## config.mk

```make
export PLATFORM = ihp-sg13g2
export DESIGN_NAME = rca_n_bit
export DESIGN_NICKNAME = d
export VERILOG_FILES = /design/src/rtl/rca_n_bit.sv
export SDC_FILE = /design/constraint.sdc
export NUM_CORES = 1
export LEC_CHECK = 0
export ABC_CLOCK_PERIOD_IN_PS = 800
export BUFFER_PORTS_ARGS = -buffer_cell sg13g2_buf_2
export CORE_AREA = 24 24 87 90
export DETAILED_ROUTE_END_ITERATION = 16
export DIE_AREA = 0 0 111 114
export HOLD_SLACK_MARGIN = 0.1
export PLACE_DENSITY = 0.55
export SYNTH_ARGS = -nofsm -noshare
export SYNTH_HDL_FRONTEND = slang
export SYNTH_SLANG_ARGS = --single-unit
export TNS_END_PERCENT = 100
```

## constraint.sdc

```tcl
create_clock -name clk -period 0.8 [get_ports clk]
set_input_delay 0.04 -clock clk [delete_from_list [all_inputs] [get_ports clk]]
set_output_delay 0.04 -clock clk [all_outputs]
set_load 0.1 [all_outputs]
```

## src/rtl/rca_n_bit.sv

```systemverilog
// rtl/rca_n_bit.sv - N-bit ripple-carry adder with a registered result; RCA_OVF_EN adds a registered signed-overflow flag
module rca_fa_cell (
    input  logic a,
    input  logic b,
    input  logic ci,
    output logic s,
    output logic co
);
    assign s  = a ^ b ^ ci;
    assign co = (a & b) | (a & ci) | (b & ci);
endmodule

module rca_n_bit #(
    parameter int N = 6
) (
    input  logic                clk,
    input  logic                rst,
    input  logic signed [N-1:0] A,
    input  logic signed [N-1:0] B,
    input  logic                cin,
    output logic signed [N-1:0] sum,
    output logic                cout
`ifdef RCA_OVF_EN
    ,
    output logic                ovf
`endif
);
    logic [N:0]   c;
    logic [N-1:0] s;

    assign c[0] = cin;

    // One full-adder cell per bit; carry ripples from bit 0 upward.
    for (genvar i = 0; i < N; i++) begin : g_cell
        rca_fa_cell u_fa (
            .a  (A[i]),
            .b  (B[i]),
            .ci (c[i]),
            .s  (s[i]),
            .co (c[i+1])
        );
    end

    always_ff @(posedge clk) begin
        if (rst) begin
            sum  <= '0;
            cout <= 1'b0;
        end else begin
            sum  <= s;
            cout <= c[N];
        end
    end

`ifdef RCA_OVF_EN
    // Signed overflow: carry into the sign bit differs from carry out of it.
    always_ff @(posedge clk) begin
        if (rst) begin
            ovf <= 1'b0;
        end else begin
            ovf <= c[N] ^ c[N-1];
        end
    end
`endif

endmodule

```

## ihp-sg13g2_excerpts/config.mk

```make
# Some lines of ihp-sg13g2/config.mk
# A value set with ?= is a default, which the design's own settings replace.
export DONT_USE_CELLS += \
sg13g2_lgcp_1 \
sg13g2_sighold \
sg13g2_slgcp_1 \
sg13g2_dfrbp_2
export MIN_ROUTING_LAYER    ?= Metal2
export MAX_ROUTING_LAYER    ?= Metal5
```

## ihp-sg13g2_excerpts/tech.lef

```lef
# Some lines of ihp-sg13g2/lef/sg13g2_tech.lef
LAYER Metal1
  TYPE ROUTING ;
  DIRECTION HORIZONTAL ;
  PITCH 0.42 ;
  WIDTH 0.16 ;
END Metal1
LAYER Metal2
  TYPE ROUTING ;
  DIRECTION VERTICAL ;
  PITCH 0.48 ;
  WIDTH 0.20 ;
END Metal2
LAYER Metal3
  TYPE ROUTING ;
  DIRECTION HORIZONTAL ;
  PITCH 0.42 ;
  WIDTH 0.20 ;
END Metal3
LAYER Metal4
  TYPE ROUTING ;
  DIRECTION VERTICAL ;
  PITCH 0.48 ;
  WIDTH 0.20 ;
END Metal4
LAYER Metal5
  TYPE ROUTING ;
  DIRECTION HORIZONTAL ;
  PITCH 0.42 ;
  WIDTH 0.20 ;
END Metal5
# Some lines of ihp-sg13g2/lef/sg13g2_stdcell.lef
SITE CoreSite
  CLASS CORE ;
  SIZE 0.48 BY 3.78 ;
END CoreSite
```

## ihp-sg13g2_excerpts/setRC.tcl

```tcl
# Some lines of ihp-sg13g2/setRC.tcl
# Resistance in kohm and capacitance in pF, per um of wire. Final timing uses extracted values instead.
set_layer_rc -layer Metal2 -resistance 2.53519E-03 -capacitance 1.69121E-04
set_layer_rc -layer Metal3 -resistance 1.54329E-03 -capacitance 1.82832E-04
set_layer_rc -layer Metal4 -resistance 6.31424E-04 -capacitance 1.66454E-04
set_layer_rc -layer Metal5 -resistance 6.84051E-04 -capacitance 8.57431E-05
set_wire_rc -signal -resistance 2.07259E-03 -capacitance 1.73072E-04
set_wire_rc -clock -resistance 2.48603E-03 -capacitance 1.44812E-04
```

## ihp-sg13g2_excerpts/cells.lib

```liberty
/* An excerpt, not the whole library; the values are those that the flow read. Cells: for some kinds
   of gate, the type with the most instances after synthesis of run 1. It also covers part of the
   worst setup path after layout of run 1. Some of that path's arcs have their delay table, with
   only the index points near the path's slews and loads. Everything else is left out. */
/* ihp-sg13g2/lib/sg13g2_stdcell_typ_1p20V_25C.lib */
library (sg13g2_stdcell_typ_1p20V_25C) {
  delay_model : table_lookup;
  capacitive_load_unit (1,pf);
  leakage_power_unit : "1pW";
  time_unit : "1ns";
  voltage_unit : "1V";
  nom_temperature : 25;
  nom_voltage : 1.2;
  operating_conditions (sg13g2_stdcell_typ_1p20V_25C) {
    process : 1;
    temperature : 25;
    voltage : 1.2;
  }
  lu_table_template (TIMING_DELAY_7x7ds1) {
    variable_1 : input_net_transition;
    variable_2 : total_output_net_capacitance;
  }
  cell (sg13g2_and3_1) {
    area : 12.7008;
    pin (X) {
      direction : "output";
      function : "(A*B*C)";
      max_capacitance : 0.3;
      timing () {
        related_pin : "C";
        timing_sense : positive_unate;
        timing_type : combinational;
        cell_rise (TIMING_DELAY_7x7ds1) {
          index_1 ("0.0186, 0.0966");
          index_2 ("0.001, 0.0234");
          values ( \
            "0.102966, 0.178324", \
            "0.132, 0.208011" \
          );
        }
      }
    }
    pin (A) {
      direction : "input";
      capacitance : 0.00253572;
    }
    pin (B) {
      direction : "input";
      capacitance : 0.00251441;
    }
    pin (C) {
      direction : "input";
      capacitance : 0.00252248;
    }
  }
  cell (sg13g2_buf_1) {
    area : 7.2576;
    pin (X) {
      direction : "output";
      function : "A";
      max_capacitance : 0.3;
      timing () {
        related_pin : "A";
        timing_sense : positive_unate;
        timing_type : combinational;
        cell_fall (TIMING_DELAY_7x7ds1) {
          index_1 ("0.0186, 0.0966");
          index_2 ("0.001, 0.0234, 0.039");
          values ( \
            "0.0526983, 0.107891, 0.142774", \
            "0.0854813, 0.142136, 0.177085" \
          );
        }
      }
    }
    pin (A) {
      direction : "input";
      capacitance : 0.00226339;
    }
  }
  cell (sg13g2_buf_4) {
    area : 14.5152;
    pin (X) {
      direction : "output";
      function : "A";
      max_capacitance : 1.2;
      timing () {
        related_pin : "A";
        timing_sense : positive_unate;
        timing_type : combinational;
        cell_fall (TIMING_DELAY_7x7ds1) {
          index_1 ("0.0186, 0.0966, 0.174");
          index_2 ("0.001, 0.0936");
          values ( \
            "0.0624446, 0.126646", \
            "0.0998451, 0.165055", \
            "0.124525, 0.191821" \
          );
        }
      }
    }
    pin (A) {
      direction : "input";
      capacitance : 0.00370215;
    }
  }
  cell (sg13g2_dfrbpq_1) {
    area : 48.9888;
    cell_leakage_power : 510.516;
    pin (Q) {
      direction : "output";
      function : "IQ";
      max_capacitance : 0.3;
    }
    pin (CLK) {
      direction : "input";
      capacitance : 0.00276968;
    }
    pin (D) {
      direction : "input";
      capacitance : 0.00141962;
    }
    pin (RESET_B) {
      direction : "input";
      capacitance : 0.00508666;
    }
    ff (IQ,IQN) {
      clear : "RESET_B'";
      clocked_on : "CLK";
      next_state : "D";
    }
  }
  cell (sg13g2_dlygate4sd3_1) {
    area : 16.3296;
    pin (X) {
      direction : "output";
      function : "A";
      max_capacitance : 0.3;
      timing () {
        related_pin : "A";
        timing_sense : positive_unate;
        timing_type : combinational;
        cell_fall (TIMING_DELAY_7x7ds1) {
          index_1 ("0.0186, 0.0966");
          index_2 ("0.001, 0.0234");
          values ( \
            "0.35893, 0.437052", \
            "0.402075, 0.480173" \
          );
        }
      }
    }
    pin (A) {
      direction : "input";
      capacitance : 0.00150175;
    }
  }
  cell (sg13g2_nor2_1) {
    area : 7.2576;
    cell_leakage_power : 82.9235;
    pin (Y) {
      direction : "output";
      function : "!(A+B)";
      max_capacitance : 0.3;
      timing () {
        related_pin : "A";
        timing_sense : negative_unate;
        timing_type : combinational;
        cell_rise (TIMING_DELAY_7x7ds1) {
          index_1 ("0.0186, 0.0966");
          index_2 ("0.001, 0.0234, 0.039");
          values ( \
            "0.0419479, 0.172917, 0.262696", \
            "0.0656106, 0.20404, 0.294121" \
          );
        }
      }
    }
    pin (A) {
      direction : "input";
      capacitance : 0.00304068;
    }
    pin (B) {
      direction : "input";
      capacitance : 0.00291906;
    }
  }
  cell (sg13g2_o21ai_1) {
    area : 9.072;
    cell_leakage_power : 126.64;
    pin (Y) {
      direction : "output";
      function : "!((A1+A2)*B1)";
      max_capacitance : 0.3;
    }
    pin (A1) {
      direction : "input";
      capacitance : 0.00337155;
    }
    pin (A2) {
      direction : "input";
      capacitance : 0.0033406;
    }
    pin (B1) {
      direction : "input";
      capacitance : 0.00320963;
    }
  }
}
```

* Word level (Yosys, flattened, before mapping)
Cells that the tools add are included.
** Word-level totals
- Register bits :: 7
- Bits of input ports :: 15
- Output and inout bits :: 7
- Logic and storage cells :: 44
** Operators by class
- Bitwise logic cells :: 42
** Operator list (number)
- $and 1x1->1 :: 18
- $or 1x1->1 :: 12
- $xor 1x1->1 :: 12

* Depth between registers and ports, before layout
Gate-level depths: netlist of run 1.
- Depth in word-level cells :: 18
- Depth in mapped cells :: 5
- Gate-level depth less buffers :: 5

* Cells and area by module
Synthesis of run 1 repeated with hierarchy kept, for this count alone.
** Second synthesis, totals
- Cells, all modules :: 45
- Area total of the unflattened synthesis :: 729.4 um^2
** By module, submodules not included
- rca_n_bit :: instances 1, cells an instance 15, area each 413.7 um^2, seq. area each 342.9 um^2
- rca_fa_cell :: instances 6, cells an instance 5, area each 52.6 um^2, seq. area each 0.0 um^2

* Least setup slack after synthesis of run 1
OpenSTA, ideal clock, no wires.
- Kind :: input to register
- Start :: in cin
- End :: reg sum[4]
- Library setup time :: 0.122 ns
- Arrival time :: 0.637 ns
- Data required time :: 0.678 ns
- Slack :: 0.042 ns
- Cell stages on the path :: 5
- Path buffers :: 0
- Cells stage by stage :: a21oi_2 nor3_2 a221oi_1 nor4_2 mux2_1
** Between the ends
- Longest elaborated chain between the ends :: 13
- Elaborated cells on any way between the ends :: 17
- Classes of those cells :: bitwise: 17
** RTL lines
- start, declared :: RTL line 20 : input logic cin,
- $and 1x1->1 :: RTL line 10 : assign co = (a & b) | (a & ci) | (b & ci);
- $or 1x1->1 :: RTL line 10
- $or 1x1->1 (*) :: RTL line 10
- $and 1x1->1 :: RTL line 10
- $or 1x1->1 :: RTL line 10
- $or 1x1->1 (*) :: RTL line 10
- $and 1x1->1 :: RTL line 10
- $or 1x1->1 :: RTL line 10
- $or 1x1->1 (*) :: RTL line 10
- $and 1x1->1 :: RTL line 10
- $or 1x1->1 :: RTL line 10
- $or 1x1->1 (*) :: RTL line 10
- $xor 1x1->1 (*) :: RTL line 9 : assign s = a ^ b ^ ci;
- end signal, assigned :: RTL line 49 : sum <= s;
- end, declared :: RTL line 21 : output logic signed [N-1:0] sum,
Every way passes the cells marked *; elsewhere a longest branch is shown, timed or not.
A chain may end at the register's enable or synchronous reset.

* Cells and area after synthesis of run 1, for the excerpt's cell types
** Cells by type
- nor2_1 :: number 14, area 101.6 um^2
- dfrbpq_1 :: number 7, area 342.9 um^2
- o21ai_1 :: number 7, area 63.5 um^2
- and3_1 :: number 1, area 12.7 um^2
- buf_1 :: number 1, area 7.3 um^2
- other types (18) :: number 40, area 459.0 um^2
- all cells :: number 70, area 987.0 um^2

* Slew, load and delay along the final worst setup path of run 1
With extracted wires. A load is pins plus wire; the timer also models wire resistance, so a delay can differ from the table's value at that load.
** Start of the path
- Kind :: input to register
- Input arrival :: 0.0400 ns
** Arc by arc
- dlygate4sd3_1 :: pins A to X, edges fall to fall, wire delay to the input 0.0000 ns, input transition 0.0001 ns, fanout 1, output load 0.0048 pF, cell delay 0.3618 ns, output arrival 0.4018 ns
- buf_4 :: pins A to X, edges fall to fall, wire delay to the input 0.0000 ns, input transition 0.0417 ns, fanout 8, output load 0.0337 pF, cell delay 0.0960 ns, output arrival 0.4978 ns
- buf_1 :: pins A to X, edges fall to fall, wire delay to the input 0.0006 ns, input transition 0.0396 ns, fanout 3, output load 0.0105 pF, cell delay 0.0851 ns, output arrival 0.5836 ns
- nor2_1 :: pins A to Y, edges fall to rise, wire delay to the input 0.0000 ns, input transition 0.0416 ns, fanout 1, output load 0.0036 pF, cell delay 0.0642 ns, output arrival 0.6478 ns
- and3_1 :: pins C to X, edges rise to rise, wire delay to the input 0.0000 ns, input transition 0.0489 ns, fanout 1, output load 0.0040 pF, cell delay 0.1244 ns, output arrival 0.7723 ns
** At the end point
- Arrival time :: 0.7724 ns
- Data required time :: 0.8286 ns
- Slack :: 0.0563 ns

==> reports/qor.yml, run 1 <==
drt-metal2-wl_um: 1090
post-place-ws_ns: -0.0678
p_per_area_nw_per_um2: 744
portBuffers: 21
drt_iter0_markers: 45
multi_input_area_um2: 619
antenna_found_initial: 0
initial_core_util_pct: 26.0
remaining_drc_errors: 0
wl_per_cell_um: 17.0
ant_nets: 0
drv_fanout: 0
vdd_ir_drop_max_mv: 2.29
switching_share_pct: 29.7
synthCells: 70
fp.dieW_um: 111
power_switching_uw: 301
wl_metal3_um: 788
seq_area_frac_synth_pct: 34.7
dr_total_vias: 544
routed_wl_um: 1940
fin_crit_ns: 0.744
fin_crit_sh_pct: 93.0
layout_commonest_cell: "buf_2"
cp_slowest_cell: "dlygate4sd3_1"
yosysWarnings: 1
ys_ff_latch: 7
cp_max_fo: 8
seqCellArea_um2: 343
slew_headroom_pct: 91.4
final_nets: 130
cpPeakStageDelay_ns: 0.36
max_freq_mhz: 1340
synth.area.top_cells: "dfrbpq_1 35%, nor2_1 10%, xnor2_1 7.4%, o21ai_1 6.4%, mux2_1 5.5%"
n_fill_cell: 272
rsz0062_at_grt: "no"
cts_tree: "done"
clockPowerShare_pct: 14.7
finalPower_uw: 1010
clockBufferDepth: 2
area_growth_pct: 38.1
setup_viol: 0
grt_pass1_vias: 582
maxCapViolCount: 0
synthDistinctLibCells: 23
grt_start_max_net_pins: 9
clkSinkCount: 7
intPower_uw: 712
die_area_um2: 12700
seq_power_share_pct: 51.6
grt.overflow.total: 0
viasPerCell: 4.77
n_antenna_cell: 0
gp_congestion: 0.492
std_cell_rows: 16
hpwl_um: 1710
worstMarginPinSlew_ns: 0.217
crit_type: "in2reg"
p_leak_uw: 0.156
drive_gt1_share_pct: 24.6
hold_path_end: "cout$_SDFF_PP0_"
p_comb_share_pct: 33.7
nWellTaps: 0
cp_data_arrival_time_ns: 0.77
grt_pass1_wl_um: 3270
cts.clk_slew.worst_paths_ns: 0.04
path_cells: "dlygate4sd3_1 > buf_4 > buf_1 > nor2_1 > and3_1"
dr.pass1.iters: 4
yosys.area.top_type_share_pct: 34.7
io-pin-count: 22
grt_usage_pct: 2.37
core_um2: 3800
worstHoldPathCells: 4
dieHeight_um: 114
avgSynthCellArea_um2: 14.1
setup_ws_ns: 0.0563
metal4WireLength_um: 58
end_kind: "flip-flop"
yosysTopAreaCell: "dfrbpq_1"
finalHoldWorstSlack_ns: 0.182
cts_setup_buffers: 0
top_layer_used: "Metal4"
drv_slew: 0
h-tree-depth: 1
clockRootBuffer: "buf_2"
syn_area_um2: 987
finalHoldViolCount: 0
status: "complete, no violations"
worst_ep_required_time_ns: 0.83
synth-main-ff-cell: "dfrbpq_1"
numCtsBuffers: 3
hold_path_class: "in2reg"
timing.hold.worst.start: "B[5]"
final_cell_mix: "23 x buf_2, 14 x nor2_1, 13 x buf_1"
start_kind: "input pin"
[metal layers]
| layer | track usage (%) | vias up |
|---|---|---|
| Metal4 | 0 | 0 |
| Metal3 | 3.32 | 10 |
| Metal1 | - | 323 |
| Metal2 | 6.63 | 211 |
| Metal5 | 0 | - |
[stage by stage]
step                std cells  utilization (%)  instance area [um2]  setup TNS [ns]
global route              114             35.8                 1360               0
detailed placement        109             34.4                 1310          -0.204
CTS                       114             35.7                 1360               0
global placement          109             34.4                 1310          -0.155
floorplan                  76                -                 1030               0
finish                    114             35.8                 1360               0
[kinds of logic after synthesis]
group | Yosys count | share of synthesized area [%]
muxes | 3 | 5.51
buffers and inverters | 3 | 1.84
xor gates and xnor gates | 7 | 10.3
AOI/OAI and AO/OA | 15 | 16.4
DFF | 7 | 34.7
and+or+nand+nor | 34 | 30.5
other | 1 | 0.735
[how the worst max path moves through the flow]
stage	from	endpoint	cells past startpoint
floorplan	cin	sum[4]$_SDFF_PP0_	5
global placement	cin	sum[4]$_SDFF_PP0_	6
detailed placement	cin	sum[4]$_SDFF_PP0_	6
CTS	rst	cout$_SDFF_PP0_	5
global route	rst	cout$_SDFF_PP0_	5
finish	rst	cout$_SDFF_PP0_	5
[power by group through the flow]
stage	sequential [uW]	clock [uW]	combinational (uW)
finish	523	149	342
global route	524	174	372
CTS	523	154	345
detailed placement	528	0	342
global placement	528	0	339
floorplan	659	0	111
[flip-flops by register name (all words and copies together) (netlist names)]
signal / count
sum: 6
cout: 1
[cell usage after synthesis, drive strengths merged, types with 2 or more instances]
cell type	n
a221oi	3
nor3	3
mux2	3
nand2	4
dfrbpq	7
nor2	15
a21oi	4
nor2b	2
inv	2
xor2	2
or2	6
xnor2	5
o21ai	7
[worst max-delay path: cells and delay by family]
kind | cells | cell delay (ns)
AND/OR/NAND/NOR | 2 | 0.18
buffers and inverters | 3 | 0.55
[what timing repair did]
item | 4_1_cts | 5_1_grt
hold endpoints to repair | 3 | 0
resized for setup | 0 | 1
hold buffers | 1 | 0
endpoints found under the setup margin | 0 | 1
[final cells by class]
class / count / share of cell area, %
multi-input cells: 59 / 45.4
flip-flops and latches: 7 / 25.2
repair buffers: 35 / 22.5
tie cells: 7 / 3.73
clock buffers: 3 / 2.00
inverters: 2 / 0.799
clock inverters: 1 / 0.399
(Power assumes the default switching activity.)
==> inputs of run 2 (changes only) <==
--- a/config.mk
+++ b/config.mk
@@ -12,6 +12,7 @@
 export DIE_AREA = 0 0 111 114
 export HOLD_SLACK_MARGIN = 0.1
 export PLACE_DENSITY = 0.55
+export REMOVE_ABC_BUFFERS = 1
 export SYNTH_ARGS = -nofsm -noshare
 export SYNTH_HDL_FRONTEND = slang
 export SYNTH_SLANG_ARGS = --single-unit
==> reports/qor.yml, run 2 (same netlist as run 1, synthesis figures left out) <==
status: "complete, no violations"  # unchanged
routed_wl_um: 2000  # was 1940 um
intPower_uw: 712  # about the same
start_kind: "input pin"  # unchanged
grt_start_max_net_pins: 9  # unchanged
n_antenna_cell: 0  # unchanged
hpwl_um: 1770  # was 1710 um
h-tree-depth: 1  # unchanged
metal4WireLength_um: 7  # was 58 um
p_comb_share_pct: 33.8  # was 33.7%
final_cell_mix: "23 x buf_2, 14 x nor2_1, 13 x buf_1"  # unchanged
clockRootBuffer: "buf_2"  # unchanged
clockBufferDepth: 2  # unchanged
final_nets: 130  # unchanged
core_um2: 3800  # unchanged
cp_data_arrival_time_ns: 0.77  # about the same
grt.overflow.total: 0  # unchanged
setup_viol: 0  # unchanged
rsz0062_at_grt: "no"  # unchanged
worstMarginPinSlew_ns: 0.218  # was 0.217 ns
place_area_um2: 1310  # unchanged
vdd_ir_drop_max_mv: 1.47  # was 2.29 mV
power_switching_uw: 307  # was 301 uW
dr.pass1.iters: 4  # unchanged
std_cell_rows: 16  # unchanged
design_area_um2: 1360  # unchanged
portBuffers: 21  # unchanged
switching_share_pct: 30.1  # was 29.7%
hold_path_class: "in2reg"  # unchanged
top_layer_used: "Metal4"  # unchanged
io-pin-count: 22  # unchanged
p_leak_uw: 0.156  # about the same
p_per_area_nw_per_um2: 748  # was 744 nW/um2
die_area_um2: 12700  # unchanged
fin_crit_sh_pct: 92.3  # was 93.0%
gp_congestion: 0.492  # about the same
slew_headroom_pct: 91.3  # was 91.4%
drive_gt1_share_pct: 24.6  # unchanged
drt-metal2-wl_um: 1140  # was 1090 um
wl_metal3_um: 851  # was 788 um
layout_commonest_cell: "buf_2"  # unchanged
ant_nets: 0  # unchanged
nWellTaps: 0  # unchanged
clockPowerShare_pct: 14.9  # was 14.7%
dieHeight_um: 114  # unchanged
worst_ep_required_time_ns: 0.83  # about the same
grt_usage_pct: 2.41  # was 2.37%
cts_tree: "done"  # unchanged
largest_reg_flops: 6  # unchanged
drv_fanout: 0  # unchanged
end_kind: "flip-flop"  # unchanged
numCtsBuffers: 3  # unchanged
antenna_found_initial: 0  # unchanged
remaining_drc_errors: 0  # unchanged
fp.dieW_um: 111  # unchanged
clkSinkCount: 7  # unchanged
cts_setup_buffers: 0  # unchanged
drv_slew: 0  # unchanged
seq_power_share_pct: 51.3  # was 51.6%
final_core_util_pct: 35.8  # unchanged
crit_type: "in2reg"  # unchanged
fin_crit_ns: 0.739  # was 0.744 ns
wl_per_cell_um: 17.5  # was 17.0 um
top_register: "sum"  # unchanged
grt_pass1_vias: 581  # was 582
finalHoldViolCount: 0  # unchanged
max_freq_mhz: 1350  # was 1340 MHz
dr_total_vias: 545  # was 544
grt_pass1_wl_um: 3330  # was 3270 um
finalHoldWorstSlack_ns: 0.169  # was 0.182 ns
drt_iter0_markers: 29  # was 45
area_growth_pct: 38.1  # unchanged
cp_max_fo: 8  # unchanged
cts.clk_slew.worst_paths_ns: 0.04  # about the same
top_regs: "sum: 6 flops, cout: 1 flops"  # unchanged
viasPerCell: 4.78  # was 4.77
maxCapViolCount: 0  # unchanged
initial_core_util_pct: 26.0  # unchanged
n_fill_cell: 266  # was 272
run 2: cell counts in the layout (fill, tap and decap cells not counted):
No cell type changed its count.
run 2: final timing paths:
path              from              end  slack (ns)  cells past startpoint
setup / recovery   rst  cout$_SDFF_PP0_        0.06                      5
hold / removal    B[5]  cout$_SDFF_PP0_        0.17                      4
run 2: what timing repair did:
action | 4_1_cts | 5_1_grt
endpoints found under the setup margin | 0 | 1
hold endpoints to repair | 3 | 0
resized for setup | 0 | 1
hold buffers | 1 | 0
run 2: metrics by stage:
step | worst slack [ns] | total power, uW | cells | setup TNS, ns
after floorplan | 0.0418 | 767 | 75 | 0
after global placement | -0.0532 | 868 | 109 | -0.154
after detailed placement | -0.0778 | 872 | 109 | -0.210
after CTS | 0.0285 | 1030 | 114 | 0
after global routing | 0.0105 | 1080 | 114 | 0
final | 0.0614 | 1020 | 114 | 0
run 2: power by group through the flow:
stage / Sequential [uW] / Combinational (uW) / Clock (uW)
after global placement: 528 / 339 / 0
after detailed placement: 529 / 344 / 0
after floorplan: 659 / 108 / 0
after global routing: 524 / 374 / 177
final: 523 / 344 / 152
after CTS: 523 / 347 / 160
run 2: area by class of cell:
cell class                      instances  area, um2  area share (%)
Multi-Input combinational cell         59        619            45.4
Timing Repair Buffer                   35        307            22.5
Inverter                                2       10.9           0.799
Clock inverter                          1       5.44           0.399
Clock buffer                            3       27.2            2.00
Sequential cell                         7        343            25.2
Tie cell                                7       50.8            3.73
run 2: layer usage:
| metal | track usage (%) | vias to the layer above |
|---|---|---|
| Metal1 | - | 323 |
| Metal2 | 6.59 | 218 |
| Metal5 | 0 | - |
| Metal3 | 3.47 | 4 |
| Metal4 | 0 | 0 |
run 2: critical path, stage by stage:
cell           delay, ns
dlygate4sd3_1       0.36
buf_4               0.10
buf_1               0.09
nor2_1              0.07
and3_1              0.12
==> inputs of run 3 (changes only) <==
--- a/config.mk
+++ b/config.mk
@@ -8,11 +8,13 @@
 export ABC_CLOCK_PERIOD_IN_PS = 800
 export BUFFER_PORTS_ARGS = -buffer_cell sg13g2_buf_2
 export CORE_AREA = 24 24 87 90
+export CTS_BUF_LIST = sg13g2_buf_4
 export DETAILED_ROUTE_END_ITERATION = 16
 export DIE_AREA = 0 0 111 114
 export HOLD_SLACK_MARGIN = 0.1
 export PLACE_DENSITY = 0.55
 export REMOVE_ABC_BUFFERS = 1
+export SETUP_SLACK_MARGIN = 0.02
 export SYNTH_ARGS = -nofsm -noshare
 export SYNTH_HDL_FRONTEND = slang
 export SYNTH_SLANG_ARGS = --single-unit
==> reports/qor.yml, run 3 (same netlist as run 1, synthesis figures left out) <==
numCtsBuffers: 3  # unchanged
hold_path_class: "in2reg"  # unchanged
dr.pass1.iters: 4  # unchanged
clockPowerShare_pct: 20.0  # was 14.9%
fin_crit_sh_pct: 91.0  # was 92.3%
dr_total_vias: 542  # was 545
dieHeight_um: 114  # unchanged
drt-metal2-wl_um: 1140  # about the same
initial_core_util_pct: 26.0  # unchanged
end_kind: "flip-flop"  # unchanged
routed_wl_um: 1990  # was 2000 um
wl_per_cell_um: 17.5  # about the same
wl_metal3_um: 846  # was 851 um
cp_max_fo: 8  # unchanged
cp_slowest_cell: "dlygate4sd3_1"  # unchanged
fin_crit_ns: 0.728  # was 0.739 ns
n_antenna_cell: 0  # unchanged
io-pin-count: 22  # unchanged
path_cells: "dlygate4sd3_1 > buf_4 > buf_1 > nor2_1 > and3_1"  # unchanged
area_growth_pct: 39.9  # was 38.1%
largest_reg_flops: 6  # unchanged
clockBufferDepth: 2  # unchanged
max_freq_mhz: 1370  # was 1350 MHz
post-place-ws_ns: -0.0778  # unchanged
clockRootBuffer: "buf_4"  # was buf_2
drv_fanout: 0  # unchanged
die_area_um2: 12700  # unchanged
top_regs: "sum: 6 flops, cout: 1 flops"  # unchanged
maxCapViolCount: 0  # unchanged
antenna_found_initial: 0  # unchanged
grt.overflow.total: 0  # unchanged
design_area_um2: 1380  # was 1360 um2
std_cell_rows: 16  # unchanged
cts_tree: "done"  # unchanged
gp_congestion: 0.492  # unchanged
status: "complete, no violations"  # unchanged
grt_start_max_net_pins: 9  # unchanged
cpLargestDelayFamily: "buffers and inverters"  # unchanged
crit_type: "in2reg"  # unchanged
worstMarginPinSlew_ns: 0.218  # unchanged
layout_commonest_cell: "buf_2"  # unchanged
rsz0062_at_grt: "no"  # unchanged
fin_tns_setup_ns: 0  # unchanged
drv_slew: 0  # unchanged
start_kind: "input pin"  # unchanged
cts_setup_buffers: 0  # unchanged
grt_pass1_vias: 581  # unchanged
drive_gt1_share_pct: 25.4  # was 24.6%
seq_power_share_pct: 48.2  # was 51.3%
drt_iter0_markers: 25  # was 29
nWellTaps: 0  # unchanged
ant_nets: 0  # unchanged
core_um2: 3800  # unchanged
intPower_uw: 777  # was 712 uW
viasPerCell: 4.75  # was 4.78
final_core_util_pct: 36.3  # was 35.8%
p_comb_share_pct: 31.8  # was 33.8%
worst_ep_required_time_ns: 0.84  # was 0.83 ns
switching_share_pct: 28.5  # was 30.1%
top_register: "sum"  # unchanged
clkSinkCount: 7  # unchanged
path_buf_inv: 3  # unchanged
setup_ws_ns: 0.0720  # was 0.0614 ns
grt_usage_pct: 2.41  # unchanged
grt_pass1_wl_um: 3330  # unchanged
cts.clk_slew.worst_paths_ns: 0.03  # was 0.04 ns
setup_viol: 0  # unchanged
finalHoldViolCount: 0  # unchanged
final_cell_mix: "21 x buf_2, 14 x nor2_1, 12 x buf_1"  # was 23 x buf_2, 14 x nor2_1, 13 x buf_1
place_area_um2: 1310  # unchanged
slew_headroom_pct: 91.3  # unchanged
fp.dieW_um: 111  # unchanged
cp_data_arrival_time_ns: 0.77  # about the same
remaining_drc_errors: 0  # unchanged
metal4WireLength_um: 4  # was 7 um
p_leak_uw: 0.155  # was 0.156 uW
final_nets: 130  # unchanged
vdd_ir_drop_max_mv: 1.47  # about the same
hpwl_um: 1770  # unchanged
cpPeakStageDelay_ns: 0.36  # about the same
h-tree-depth: 1  # unchanged
power_switching_uw: 310  # was 307 uW
portBuffers: 21  # unchanged
p_per_area_nw_per_um2: 787  # was 748 nW/um2
==> run 3: routing by layer <==
layer	global-route usage, %	vias to the layer above	part of all wire (%)
Metal5	0	-	0
Metal4	0	0	0.20
Metal3	3.47	2	42
Metal2	6.59	215	57
Metal1	-	325	-
==> run 3: timing repair <==
action | in CTS | in global routing
gates resized for setup | 0 | 2
hold buffers | 1 | 0
setup endpoints to repair | 0 | 2
endpoints found under the hold margin | 3 | 0
==> run 3: area by class of cell <==
cell class / instances / area [um2]
Tie cell: 7 / 50.8
Fill cell: 267 / 2420
Sequential cell: 7 / 343
Multi-Input combinational cell: 59 / 619
Timing Repair Buffer: 35 / 308
Clock buffer: 3 / 43.5
Inverter: 2 / 10.9
Clock inverter: 1 / 5.44
==> run 3: power groups by stage <==
| stage | sequential (uW) | combinational, uW | clock, uW |
|---|---|---|---|
| after floorplan | 659 | 108 | 0 |
| after global placement | 528 | 339 | 0 |
| after detailed placement | 529 | 344 | 0 |
| after CTS | 524 | 347 | 227 |
| after global routing | 526 | 375 | 244 |
| final | 524 | 345 | 217 |
==> run 3: metrics by stage <==
step                      hold WS, ns  total power [uW]  instances
after floorplan                0.0959               767         75
after global placement          0.224               868        109
after detailed placement        0.230               872        109
after CTS                       0.162              1100        114
after global routing            0.187              1150        114
final                           0.159              1090        114
==> run 3: final timing paths <==
check  start               to  slack (ns)  cells past startpoint
max      rst  cout$_SDFF_PP0_        0.07                      5
min     B[5]  cout$_SDFF_PP0_        0.16                      4
==> run 3: tightest hold or removal path, stage by stage <==
cell    delay [ns]
buf_2         0.07
nor2_1        0.06
nor2_1        0.04
and3_1        0.08
